$ cat src/rtl/stepper_pkg.sv
// Shared definitions for the stepper move controller and its phase generator.
//   - default widths for step count, rate divider and position
//   - move FSM state encoding
//   - one-hot coil phase constants and a phase -> coil decode helper
package stepper_pkg;

    localparam int CNT_W_DEF = 8;
    localparam int DIV_W_DEF = 8;
    localparam int POS_W_DEF = 16;

    typedef enum logic [1:0] {
        ST_IDLE = 2'd0,
        ST_RUN  = 2'd1,
        ST_DONE = 2'd2
    } state_e;

    localparam logic [3:0] PH0 = 4'b0001;
    localparam logic [3:0] PH1 = 4'b0010;
    localparam logic [3:0] PH2 = 4'b0100;
    localparam logic [3:0] PH3 = 4'b1000;

    function automatic logic [3:0] phase_onehot(input logic [1:0] ph);
        logic [3:0] oh;
        case (ph)
            2'd0:    oh = PH0;
            2'd1:    oh = PH1;
            2'd2:    oh = PH2;
            default: oh = PH3;
        endcase
        return oh;
    endfunction

endpackage

$ cat src/rtl/stepper_phase_gen.sv
// 2-bit coil phase counter with one-hot coil decode.
// Ports:
//   drv_clk  - clock
//   reset    - synchronous, active-high reset (phase 0, coils off)
//   step     - advance the phase by one this edge
//   dir      - 1 = phase +1, 0 = phase -1 (mod 4)
//   coil_en  - coils energised in the next cycle
//   coil     - registered one-hot coil drive (0 when not enabled)
//   home     - registered flag, phase index == 0
module stepper_phase_gen
    import stepper_pkg::*;
(
    input  logic       drv_clk,
    input  logic       reset,
    input  logic       step,
    input  logic       dir,
    input  logic       coil_en,
    output logic [3:0] coil,
    output logic       home
);

    logic [1:0] phase;
    logic [1:0] phase_next;

    // 2-bit arithmetic gives the 3->0 and 0->3 wrap for free
    always_comb begin
        phase_next = phase;
        if (step) begin
            phase_next = dir ? (phase + 2'd1) : (phase - 2'd1);
        end
    end

    // coil and home are registered from the next-phase value so they
    // line up with the phase register in the same cycle
    always_ff @(posedge drv_clk) begin
        if (reset) begin
            phase <= 2'd0;
            coil  <= 4'b0000;
            home  <= 1'b1;
        end else begin
            phase <= phase_next;
            coil  <= coil_en ? phase_onehot(phase_next) : 4'b0000;
            home  <= (phase_next == 2'd0);
        end
    end

endmodule

$ cat src/rtl/stepper_move_ctrl.sv
// Move-level controller for a 4-phase unipolar stepper. Accepts a counted,
// rate-limited move over valid/ready, sequences the coil phases and tracks
// signed absolute position.
// Ports:
//   drv_clk, reset      - clock, synchronous active-high reset
//   cmd_valid/cmd_ready - command handshake (ready only in IDLE)
//   cmd_dir             - 1 = forward, 0 = reverse
//   cmd_steps           - steps to issue (0 completes immediately)
//   rate_div            - step period minus 1, in drv_clk cycles
//   abort               - end the current move early, no further step
//   busy, done, aborted - move in progress / end pulse / end-by-abort flag
//   motor_drv           - one-hot coil drive, 0 in IDLE
//   position            - two's-complement step position (wraps)
//   home                - phase index == 0
//
// state   | meaning
// --------+-----------------------------------------------------------
// ST_IDLE | coils off, waiting for a command; abort ignored
// ST_RUN  | counting down the step timer, stepping on terminal count
// ST_DONE | one-cycle completion pulse, then back to IDLE
module stepper_move_ctrl
    import stepper_pkg::*;
#(
    parameter int CNT_W = CNT_W_DEF,
    parameter int DIV_W = DIV_W_DEF,
    parameter int POS_W = POS_W_DEF
) (
    input  logic             drv_clk,
    input  logic             reset,
    input  logic             cmd_valid,
    output logic             cmd_ready,
    input  logic             cmd_dir,
    input  logic [CNT_W-1:0] cmd_steps,
    input  logic [DIV_W-1:0] rate_div,
    input  logic             abort,
    output logic             busy,
    output logic             done,
    output logic             aborted,
    output logic [3:0]       motor_drv,
    output logic [POS_W-1:0] position,
    output logic             home
);

    state_e           state;
    state_e           state_nxt;
    logic             accept;
    logic             step_due;
    logic             abort_exit;

    logic             dir_q;
    logic [DIV_W-1:0] rate_q;
    logic [DIV_W-1:0] timer;
    logic [CNT_W-1:0] remaining;
    logic [POS_W-1:0] pos_q;

    // abort is checked before the step-due test so it wins on a tie
    always_comb begin
        state_nxt  = state;
        accept     = 1'b0;
        step_due   = 1'b0;
        abort_exit = 1'b0;
        case (state)
            ST_IDLE: begin
                if (cmd_valid) begin
                    accept    = 1'b1;
                    state_nxt = (cmd_steps == '0) ? ST_DONE : ST_RUN;
                end
            end
            ST_RUN: begin
                if (abort) begin
                    abort_exit = 1'b1;
                    state_nxt  = ST_DONE;
                end else if (timer == '0) begin
                    step_due = 1'b1;
                    if (remaining == CNT_W'(1)) begin
                        state_nxt = ST_DONE;
                    end
                end
            end
            ST_DONE: begin
                state_nxt = ST_IDLE;
            end
            default: begin
                state_nxt = ST_IDLE;
            end
        endcase
    end

    always_ff @(posedge drv_clk) begin
        if (reset) begin
            state     <= ST_IDLE;
            dir_q     <= 1'b0;
            rate_q    <= '0;
            timer     <= '0;
            remaining <= '0;
            pos_q     <= '0;
            cmd_ready <= 1'b1;
            busy      <= 1'b0;
            done      <= 1'b0;
            aborted   <= 1'b0;
        end else begin
            state     <= state_nxt;
            cmd_ready <= (state_nxt == ST_IDLE);
            busy      <= (state_nxt == ST_RUN);
            done      <= (state_nxt == ST_DONE);
            aborted   <= (state_nxt == ST_DONE) && abort_exit;

            if (accept) begin
                dir_q     <= cmd_dir;
                rate_q    <= rate_div;
                remaining <= cmd_steps;
                timer     <= rate_div;
            end else if (state == ST_RUN && !abort) begin
                if (step_due) begin
                    remaining <= remaining - CNT_W'(1);
                    timer     <= rate_q;
                    pos_q     <= dir_q ? (pos_q + POS_W'(1)) : (pos_q - POS_W'(1));
                end else begin
                    timer <= timer - DIV_W'(1);
                end
            end
        end
    end

    assign position = pos_q;

    stepper_phase_gen u_phase_gen (
        .drv_clk (drv_clk),
        .reset   (reset),
        .step    (step_due),
        .dir     (dir_q),
        .coil_en (state_nxt != ST_IDLE),
        .coil    (motor_drv),
        .home    (home)
    );

endmodule

$ cat config.mk
export PLATFORM = asap7
export DESIGN_NAME = stepper_move_ctrl
export DESIGN_NICKNAME = d
export VERILOG_FILES = /design/src/rtl/stepper_pkg.sv /design/src/rtl/stepper_phase_gen.sv /design/src/rtl/stepper_move_ctrl.sv
export SDC_FILE = /design/constraint.sdc
export NUM_CORES = 1
export LEC_CHECK = 0
export BUFFER_PORTS_ARGS = -buffer_cell BUFx4_ASAP7_75t_R
export CORE_AREA = 1 1 10.6 10.8
export CORNER = BC
export CTS_CLUSTER_SIZE = 28
export DETAILED_ROUTE_END_ITERATION = 10
export DIE_AREA = 0 0 11.6 11.8
export PLACE_DENSITY = 0.75
export SLEW_MARGIN = 20
export SYNTH_ARGS = -nofsm -noshare
export SYNTH_HDL_FRONTEND = slang
export SYNTH_SLANG_ARGS = --single-unit
$ cat constraint.sdc
# times in ps, capacitances in fF
create_clock -name drv_clk -period 790 [get_ports drv_clk]
set_input_delay 118.5 -clock drv_clk [delete_from_list [all_inputs] [get_ports drv_clk]]
set_output_delay 118.5 -clock drv_clk [all_outputs]
set_load 0.5 [all_outputs]
======== Yosys cells after proc, flatten, opt, wreduce, memory -nomap -nowiden ========
Cells that the tools add are included.
cells by class
  add/sub/neg operators ................... 6
  eq/ne operators ......................... 6
  muxes and demuxes ....................... 23
  bitwise operators ....................... 2
  reduce and logical (&&, ||, !) cells .... 14
operators by type and width
  kind                     number
  $mux W8                  6
  $add A16 B1 Y16 const B  1
  $logic_not A8 Y1         2
  $mux W16                 1
  $sub A16 B1 Y16 const B  1
  $sub A8 B1 Y8 const B    2
  $mux W2                  7
  $pmux W4 S3              1
  $eq A8 B1 Y1 const B     1
  $mux W1                  7
  $eq A2 B1 Y1 const B     3
  $logic_not A2 Y1         3
  $reduce_bool A2 Y1       3
  $eq A2 B2 Y1 const B     2
  $pmux W2 S2              1
  $reduce_and A3 Y1        1
  $add A2 B1 Y2 const B    1
  $logic_and A1 B1 Y1      2
  $not A1 Y1               2
  $reduce_and A2 Y1        1
  $reduce_or A2 Y1         1
  $sub A2 B1 Y2 const B    1
  $logic_not A1 Y1         1
word-level totals
  register bits after elaboration ......... 54
  bits of input ports ..................... 21
  output and inout port bits .............. 25
  word-level logic and storage cells ...... 64

======== Logic depth before layout (Yosys ltp) ========
Gate-level depths: netlist of run 1.
  word-level depth ........................ 8
  depth in mapped cells ................... 10
  depth with buffers taken out ............ 8

======== By module ========
From an unflattened synthesis of run 1, not the netlist that was laid out.
unflattened totals
  cell total of the unflattened synthesis .. 404
  area total of the unflattened synthesis .. 49.805 um^2
modules (own cells, without submodules)
  module             instances  cells each  area each (um^2)  seq. area each (um^2)
  stepper_move_ctrl  1          360         44.571            13.122
  stepper_phase_gen  1          44          5.234             2.041

======== Worst setup path before layout of run 1 ========
No wires, ideal clock.
  path type ............................... input port to flip-flop
  start point ............................. input port abort
  end point ............................... register pos_q[15], in the netlist position[15]
  data arrival time ....................... 247.5 ps
  data required time ...................... 774.9 ps
  setup slack ............................. 527.4 ps
  stages .................................. 7
  buffers on the path ..................... 1
  path through ............................ INVx1 > AND5x2 > AND2x4 > BUFx12f > AND5x2 > OA21x2 > OA21x2
on the way
  word-level cells in the longest chain between the ends .. 3
  elaborated cells on any way between the ends .. 5
  classes of those cells .................. 2 x mux; 3 x reduce/logical
ends and longest elaborated chain
  what                                                   line                                               RTL
  start, declared                                        stepper_move_ctrl.sv:35                            input logic abort,
  $mux W1 / $logic_not A1 Y1 (equally long branches)     stepper_move_ctrl.sv:70, stepper_move_ctrl.sv:113
  $mux W1 / $logic_and A1 B1 Y1 (equally long branches)  stepper_move_ctrl.sv:62, stepper_move_ctrl.sv:113
  $reduce_and A3 Y1 (no line) *                          n/a
  end signal, assigned                                   stepper_move_ctrl.sv:117                           pos_q <= dir_q ? (pos_q + POS_W'(1)) : (pos_q - POS_W'(1));
  end, declared                                          stepper_move_ctrl.sv:54                            logic [POS_W-1:0] pos_q;
Mark *: on every way between the ends. The rest lies on a longest branch, timed or not.
A chain may end at the register's enable or synchronous reset.

======== Final worst setup path of run 1 ========
  start point ............................. register dir_q
  end point ............................... register pos_q[12], in the netlist position[12]
on the way
  word-level cells in the longest chain between the ends .. 1
ends and longest elaborated chain
  what                    line                      RTL
  start, declared         stepper_move_ctrl.sv:50   logic dir_q;
  start signal, assigned  stepper_move_ctrl.sv:109  dir_q <= cmd_dir;
  $mux W16                stepper_move_ctrl.sv:117
No other way between the ends.

==> results of run 1 <==
stage by stage:
stage,hold slack [ps],cells,instance area [um^2]
2_1_floorplan,44.82,384,48.35
3_3_place_gp,46.63,473,52.62
3_5_place_dp,47.18,473,52.62
4_1_cts,48.42,481,53.28
5_1_grt,49.55,481,53.28
6_report,48.26,481,53.28
layout make-up:
type	count	area (um^2)	share of cell area
Sequential cell	52	15.16	0.2846
Timing Repair Buffer	45	4.593	0.08621
Multi-Input combinational cell	260	28.77	0.5400
Clock buffer	6	0.4811	0.009031
Tap cell	72	2.100	0.03941
Inverter	44	1.997	0.03749
Clock inverter	2	0.1750	0.003284
layout by cell type (no fill, tap or decap), types with 2 or more instances in the layout:
cell type,netlist,final
NAND2x1,19,19
OA211x2,15,15
AND5x2,4,4
NAND3x1,4,4
AND5x1,8,8
INVx1,41,41
BUFx4,0,45
BUFx2,22,5
XNOR2x2,14,14
OA21x2,14,14
OA31x2,2,2
OR2x2,10,10
AO221x1,6,6
OR5x1,3,3
AND3x1,21,21
DFFHQNx1,52,52
AOI21x1,12,12
OR4x1,7,7
AND4x1,16,16
INVx3,2,3
AND2x2,27,27
AOI211x1,4,4
OR3x1,9,9
XOR2x2,2,2
OAI21x1,8,8
NOR2x1,16,16
AO21x1,28,28
sequential cells by signal, summed over array words and instances (netlist names), 2 cells and up:
name,cells
rate_q,8
timer,8
remaining,8
u_phase_gen.phase,2
position,16
u_phase_gen.coil,4
logic make-up (layout without fill, tap and decap cells):
logic type / count (synthesis) / in the layout / synth area share
DFF: 52 / 52 / 0.3136
and+or+nand+nor: 148 / 148 / 0.3097
adders and majority gates: 1 / 1 / 0.004222
AOI/OAI and AO/OA: 95 / 95 / 0.2280
xor gates and xnor gates: 16 / 16 / 0.05308
buffers and inverters: 72 / 97 / 0.09138
layer usage:
layer  track usage  up-vias  share of wire
M6               0        0              0
M2          0.1789     1819           0.39
M7               0        -              0
M3          0.1665      151           0.50
M5         0.01931        0          0.028
M4         0.02617       28          0.077
M1               -     1387              -
worst max-delay path: cells and delay by family (launching register included):
family	cells	cell delay, ps
flops	1	104
buf+inv	2	84
simple gates	3	64
fa+ha+maj	1	46
compound gates	2	40
report_power, final:
| part | leakage (uW) | internal [uW] | switching (uW) | total, uW |
|---|---|---|---|---|
| sequential | 0.00841 | 107 | 9.17 | 116 |
| combinational | 0.0259 | 33.0 | 27.1 | 60.1 |
| clock | 0.000435 | 13.7 | 34.2 | 48.0 |
path summary, 6_finish.rpt:
kind	to	slack [ps]	cells past startpoint
min	rate_q[7]	48	2
max reg2reg	position[12]	433	8
max	position[12]	433	8
min reg2reg	rate_q[7]	48	2
==> impl_results.md, run 1 <==
- CTS sink count: 52
- Die ar.: between 100 and 150 um^2
- Max-cap violations: 0
- Leading area contributor after synthesis: DFFHQNx1
- Rows: 36
- Worst R2R Start: dir_q
- HPWL after DPL: 616.4 um
- Slew margin rel.: 0.4260
- Hold_buf cts: 0
- Worst-skew pair later-pin latency: ~46 ps
- Setup WS pre-CTS: 442.7 ps
- Post-synth net total: 406
- Pleak: ~0.035 uW
- Final Hold Vio Count: 0
- Synth warn: 1
- Final core utilization: 0.5734
- Post-CTS setup buffers: 0
- Setup Skew: 6.521 ps
- Final period util: 0.4525
- Routed wire length: 869 um
- M3 routed WL: approximately 440 um
- First-pass DRT Iterations: 3
- Initial detailed-routing violation count: about 120
- Area growth syn-to-layout: 10.19%
- Diodes inserted: 0
- RSZ-0062 raised after global routing: false
- TNS Setup: 0 ps
- Clock Pin Slew Worst Setup and Hold Paths: between 30 and 40 ps
- Share of layout cells above drive strength 1: 0.3667
- Startpoint Class: flip-flop
- Port Buf Inserts: 45
- Async set-reset flop share out of synthesis: 0
- Peak VDD IR: ~1.0 mV
- Clk buf depth: 2
- First-pass GRT wire length: 1.447 mm
- Die H: approximately 12 um
- Status: finished clean
- Least-Margin Pin Slew: 183.7 ps
- Power consumption: between 200 and 250 uW
- CP cell instances: INVx2, FAx1, INVx1, OA31x2, OAI22x1, AND5x2, OR3x1, AND3x1
- Synth Instances: between 300 and 400
- Routability cong.: roughly 0.54
- Die W: around 12 um
- CP Data Arrival Time: roughly 400 ps
- Residual DRC count: 0
- Seq cells post-synth: 52
- Pins Over Slew Limit: 0
- Post-DRT Antenna Nets: 0
- Pin count of the biggest net entering global routing: 38
- Hold Crit Class: flip-flop to flip-flop
- WL M4: around 67 um
- Nets: 430
- GRT overflow: 0
- Slowest cell on crit path: DFFHQNx1
- # fillers: between 500 and 600
- Final setup vio count: 0
- Via/cell ratio: roughly 7.0
- PnR worst setup slack: 432.5 ps
- Critical path fanouts, max: 24
- Core area: about 93 um^2
- Sequential element share of the synthesized area: 0.3136
- Critical path class: flip-flop to flip-flop
- Commonest cells post-synth: DFFHQNx1, INVx1, AO21x1
- Synth top area cells: DFFHQNx1, AO21x1, AND2x2
- Vias in the first global route: 3177
- Post-cts resize count: 0
- Top-count cell post-synth: DFFHQNx1
- Total track usage: 0.08036
- Most common flop cell mapped by yosys: DFFHQNx1
- PwrDens: roughly 4200 nW/um^2
- Final min period: about 360 ps
- Area share of the largest cell type after synthesis: 0.3136
- Initial Util: 0.5204
- Hold Crit Start: rate_q[7]
- Vias: ~3400
- Max stage delay on crit path: between 100 and 150 ps
- CP Launch Point: dir_q
- H-Tree Depth: 2
- Synthesized area: slightly below 50 um^2
- Worst EP required: between 800 and 900 ps
- CP Capture Type: flip-flop
- Top Ports: 46
- Post-Syn Area per Cell: ~0.13 um^2
- Drt wl/cell: ~1.8 um
- CTS buffer count: 5
- Root buf cell: BUFx2
- Synth unique cells: between 40 and 50
- Fmax: about 2800 MHz
- CTS tree: done
- M2 wire length: 342 um
Power figures use the tool's default switching activity.
==> run 2, diff against run 1 <==
CORE_AREA = 1 1 10.7 10.9   (was 1 1 10.6 10.8)
DIE_AREA = 0 0 11.7 11.9   (was 0 0 11.6 11.8)
PLACE_DENSITY = 0.77   (was 0.75)
clock period = 300 ps   (was 790 ps; I/O delays follow)
==> impl_results.md, run 2 (synthesis results as in run 1) <==
- H-Tree Depth: 2
- Via/cell ratio: between 7 and 8
- Most frequent cells in the layout: DFFHQNx1, BUFx4, INVx1, AO21x1, AND2x2
- CP cell instances: AND4x1, AND5x1, BUFx3, INVx3, AO21x1, XNOR2x2, AND2x2
- Root buf cell: BUFx2
- Hold_buf cts: 0
- M3 routed WL: about 430 um
- CTS tree: done
- Number of flip-flops in the largest register: 16
- Worst EP required: between 300 and 400 ps
- Rows: 36
- Pins Over Slew Limit: 0
- Peak VDD IR: roughly 2.7 mV
- Sequential Power Share: 0.493
- Residual DRC count: 0
- PwrDens: 11330 nW/um^2
- Pleak: 0.03574 uW
- Internal power: 426.7 uW
- Commonest non-fill, non-tap cell in the layout: DFFHQNx1
- Hold Crit Start: abort
- Switching share of power: 0.3042
- R2R Setup Slk: between 40 and 50 ps
- Routability cong.: 0.5325
- Fmax: a little under 4000 MHz
- RSZ-0062 raised after global routing: false
- Final setup vio count: 0
- CP Data Arrival Time: 288 ps
- Drt wl/cell: approximately 1.8 um
- Post-DRT Antenna Nets: 0
- WL M4: between 70 and 80 um
- Final min period: approximately 250 ps
- Status: finished clean
- Nets: 437
- Hold Crit Class: primary input to flip-flop
- Least-Margin Pin Slew: roughly 110 ps
- Clk buf depth: 2
- Slew margin rel.: 0.6457
- CTS buffer count: 5
- Hold depth: 2
- Slowest cell on crit path: DFFHQNx1
- Max stage delay on crit path: between 60 and 70 ps
- Switching power: about 190 uW
- Share of layout cells above drive strength 1: 0.3774
- M2 wire length: between 300 and 400 um
- Worst R2R Start: timer[0]
- Core area: approximately 94 um^2
- Comb power frac: 0.266
- Startpoint Class: flip-flop
- Port Buf Inserts: 45
- Initial Util: 0.5146
- Max-cap violations: 0
- HPWL after DPL: about 650 um
- First-pass DRT Iterations: 4
- Area growth syn-to-layout: 11.94%
- Post-CTS setup buffers: 0
- Post-cts resize count: 0
- Routed wire length: about 870 um
- Worst-skew pair later-pin latency: around 45 ps
- Critical path fanouts, max: 15
- Setup Skew: between 5 and 6 ps
- Clock Pin Slew Worst Setup and Hold Paths: about 39 ps
- GRT overflow: 0
- Final Hold Vio Count: 0
- TNS Setup: 0 ps
- First-pass GRT wire length: 1.457 mm
- CP Capture Type: flip-flop
- CTS sink count: 52
- Pin count of the biggest net entering global routing: 28
- Die H: ~12 um
- Reg-to-Reg End: position[6]
- Total track usage: 0.07848
- Vias: ~3500
- Final period util: 0.8389
- Worst reg2reg path depth: 7
- Top Ports: 46
- Clk pwr share: 0.241
- Die W: 11.70 um
- Initial detailed-routing violation count: approximately 110
- Diodes inserted: 0
- Critical path class: flip-flop to flip-flop
- Die ar.: between 100 and 150 um^2
- Vias in the first global route: around 3300
- Worst hold slack: about 17 ps
- Worst Hold End: aborted
[run 2: changes by cell type in the layout (fill, tap and decap cells not counted)]
cell	before	now
BUFx6f	0	1
BUFx12	0	1
BUFx3	0	6
INVx6	0	1
INVx5	1	0
INVx3	3	2
[run 2: area by class of cell]
type                            instances  area, um^2
Tap cell                               72       2.100
Fill cell                             501       39.83
Sequential cell                        52       15.16
Timing Repair Buffer                   52       5.263
Clock buffer                            7      0.7144
Multi-Input combinational cell        260       28.77
Clock inverter                          1      0.1166
Inverter                               44       1.997
[run 2: through the flow]
stage	instance area, um^2	setup slack (ps)	std cells	power, uW	util
floorplan	48.35	38.89	384	449.1	-
CTS	54.12	48.25	488	612.9	0.5760
detailed placement	53.29	49.36	480	475.1	0.5672
global placement	53.29	52.76	480	473.3	0.5672
global route	54.12	38.92	488	629.3	0.5760
finish	54.12	48.34	488	613.4	0.5760
[run 2: layer usage]
layer  share of wire  GRT usage  up-vias
M1                 -          -     1401
M2              0.38     0.1748     1858
M3              0.50     0.1653      185
M4             0.091    0.02169       32
M5             0.028    0.01828        0
M6                 0          0        0
M7                 0          0        -
[run 2: power groups by stage]
stage | registers, uW | clock network [uW] | logic [uW]
final | 302 | 148 | 163
after global routing | 304 | 155 | 170
after CTS | 302 | 147 | 163
after detailed placement | 312 | 0 | 163
after global placement | 312 | 0 | 161
after floorplan | 307 | 0 | 142
[run 2: critical path, delay by kind of cell, from the launching register on]
family | cells | cell delay, ps
xor gates and xnor gates | 1 | 20
buffers and inverters | 2 | 47
and+or+nand+nor | 3 | 94
AOI/OAI and AO/OA | 1 | 19
DFF | 1 | 61
[run 2: worst max-delay path by stage]
stage	to	cells after the start	slack [ps]	from
3_5_place_dp	position[6]	7	49	timer[0]
4_1_cts	position[6]	7	48	timer[0]
3_3_place_gp	position[6]	7	53	timer[0]
2_1_floorplan	position[12]	10	39	dir_q
5_1_grt	position[6]	7	39	timer[0]
6_report	position[6]	7	48	timer[0]
==> run 3, diff against run 2 <==
clock period = 220 ps   (was 300 ps; I/O delays follow)
==> impl_results.md, run 3 (synthesis results as in run 1) <==
- Root buf cell: BUFx2
- Commonest non-fill, non-tap cell in the layout: DFFHQNx1
- Drt wl/cell: 1.782 um
- Switching power: about 260 uW
- CTS tree: done
- Final period util: 0.9752
- CTS sink count: 52
- Number of flip-flops in the largest register: 16
- PwrDens: 14510 nW/um^2
- Hold Crit Start: abort
- Routed wire length: approximately 930 um
- TNS Setup: 0 ps
- Hold Crit Class: primary input to flip-flop
- Residual DRC count: 0
- Routability cong.: between 0.5 and 0.6
- Port Buf Inserts: 45
- Worst Hold End: aborted
- Fmax: about 4700 MHz
- Share of layout cells above drive strength 1: 0.4311
- Final min period: ~210 ps
- Clk buf depth: 2
- Core area: 93.95 um^2
- Rows: 36
- Top Ports: 46
- Diodes inserted: 0
- Clock Pin Slew Worst Setup and Hold Paths: 38 ps
- Total track usage: 0.08276
- CP Capture Type: flip-flop
- Critical path class: flip-flop to flip-flop
- Internal power: around 570 uW
- Setup WS pre-CTS: 2.461 ps
- Worst-skew pair later-pin latency: roughly 44 ps
- R2R Setup Slk: 5 ps
- Die W: around 12 um
- Final core utilization: 0.6111
- Hold_buf cts: 0
- Comb power frac: 0.310
- CTS buffer count: 5
- Clk pwr share: 0.203
- Least-Margin Pin Slew: 73.45 ps
- Most frequent cells in the layout: DFFHQNx1, BUFx4, INVx1, BUFx3, AO21x1
- Initial Util: 0.5146
- Max-cap violations: 0
- Pin count of the biggest net entering global routing: 35
- Sequential Power Share: 0.488
- Pleak: approximately 0.04 uW
- Startpoint Class: flip-flop
- Worst reg2reg path depth: 8
- Initial detailed-routing violation count: 85
- Status: finished clean
- Die H: roughly 12 um
- Final setup vio count: 0
- Nets: around 470
- Die ar.: 139.2 um^2
- Vias in the first global route: 3294
- First-pass DRT Iterations: 3
- Critical path fanouts, max: 5
- RSZ-0062 raised after global routing: true
- PnR worst setup slack: 5.460 ps
- GRT overflow: 0
- Via/cell ratio: just under 7
- Slew margin rel.: 0.7705
- Power consumption: between 800 and 900 uW
- Vias: approximately 3600
- Placed Cells incl. Taps: around 510
- Worst EP required: ~250 ps
- Final Non-Filler Cells: between 500 and 600
- First-pass GRT wire length: ~1.5 mm
- Peak VDD IR: between 4 and 5 mV
- Pins Over Slew Limit: 0
- CP Data Arrival Time: 247 ps
- Switching share of power: 0.3152
- Final Hold Vio Count: 0
- HPWL after DPL: around 700 um
- Hold depth: 2
- Reg-to-Reg End: position[14]
- Setup Skew: ~5.7 ps
- Post-DRT Antenna Nets: 0
- Area growth syn-to-layout: 18.76%
- Worst R2R Start: dir_q
- H-Tree Depth: 2
## run 3: metal layers
layer	wire length (um)	track usage
M2	344	0.1806
M6	0	0
M7	0	0
M5	25	0.01859
M3	478	0.1772
M4	81	0.02371
## run 3: how the worst max path moves through the flow
| stage | startpoint | to | depth (start not counted) |
|---|---|---|---|
| final | dir_q | position[14] | 8 |
| after floorplan | dir_q | position[10] | 10 |
| after global routing | dir_q | position[14] | 8 |
| after global placement | position[1] | position[8] | 7 |
| after CTS | position[1] | position[8] | 7 |
| after detailed placement | position[1] | position[8] | 7 |
## run 3: critical path, stage by stage, from the launching register on
cell and delay (ps):
DFFHQNx1 50, INVx4 10, FAx1 17, INVx1 25, AO31x2 26, AOI211x1 16
OA211x2 27, OR3x1 24, AOI21x1 8
## run 3: cell type report
| cell class | instances | area, um^2 |
|---|---|---|
| fill | 523 | 36.54 |
| multi-input combinational | 260 | 28.82 |
| sequential | 52 | 15.19 |
| timing repair buffer | 86 | 8.646 |
| tap | 72 | 2.100 |
| inverter | 44 | 2.027 |
| clock buffer | 6 | 0.4374 |
| clock inverter | 2 | 0.1895 |
## run 3: per-stage QoR
step	hold slack (ps)	area [um^2]
after CTS	5.038	56.53
after global routing	4.230	57.42
after detailed placement	46.37	55.90
after global placement	46.74	55.90
after floorplan	33.69	48.48
final	4.892	57.42
## run 3: repair_timing
action,CTS,global route
setup endpoints to repair,0,7
resized for setup,0,2
setup buffers,0,8
## run 3: power groups by stage
stage	combinational [uW]	clock, uW	sequential [uW]
4_1_cts	251	170	406
2_1_floorplan	196	0	419
5_1_grt	268	178	408
3_5_place_dp	250	0	420
3_3_place_gp	248	0	419
6_report	258	169	406
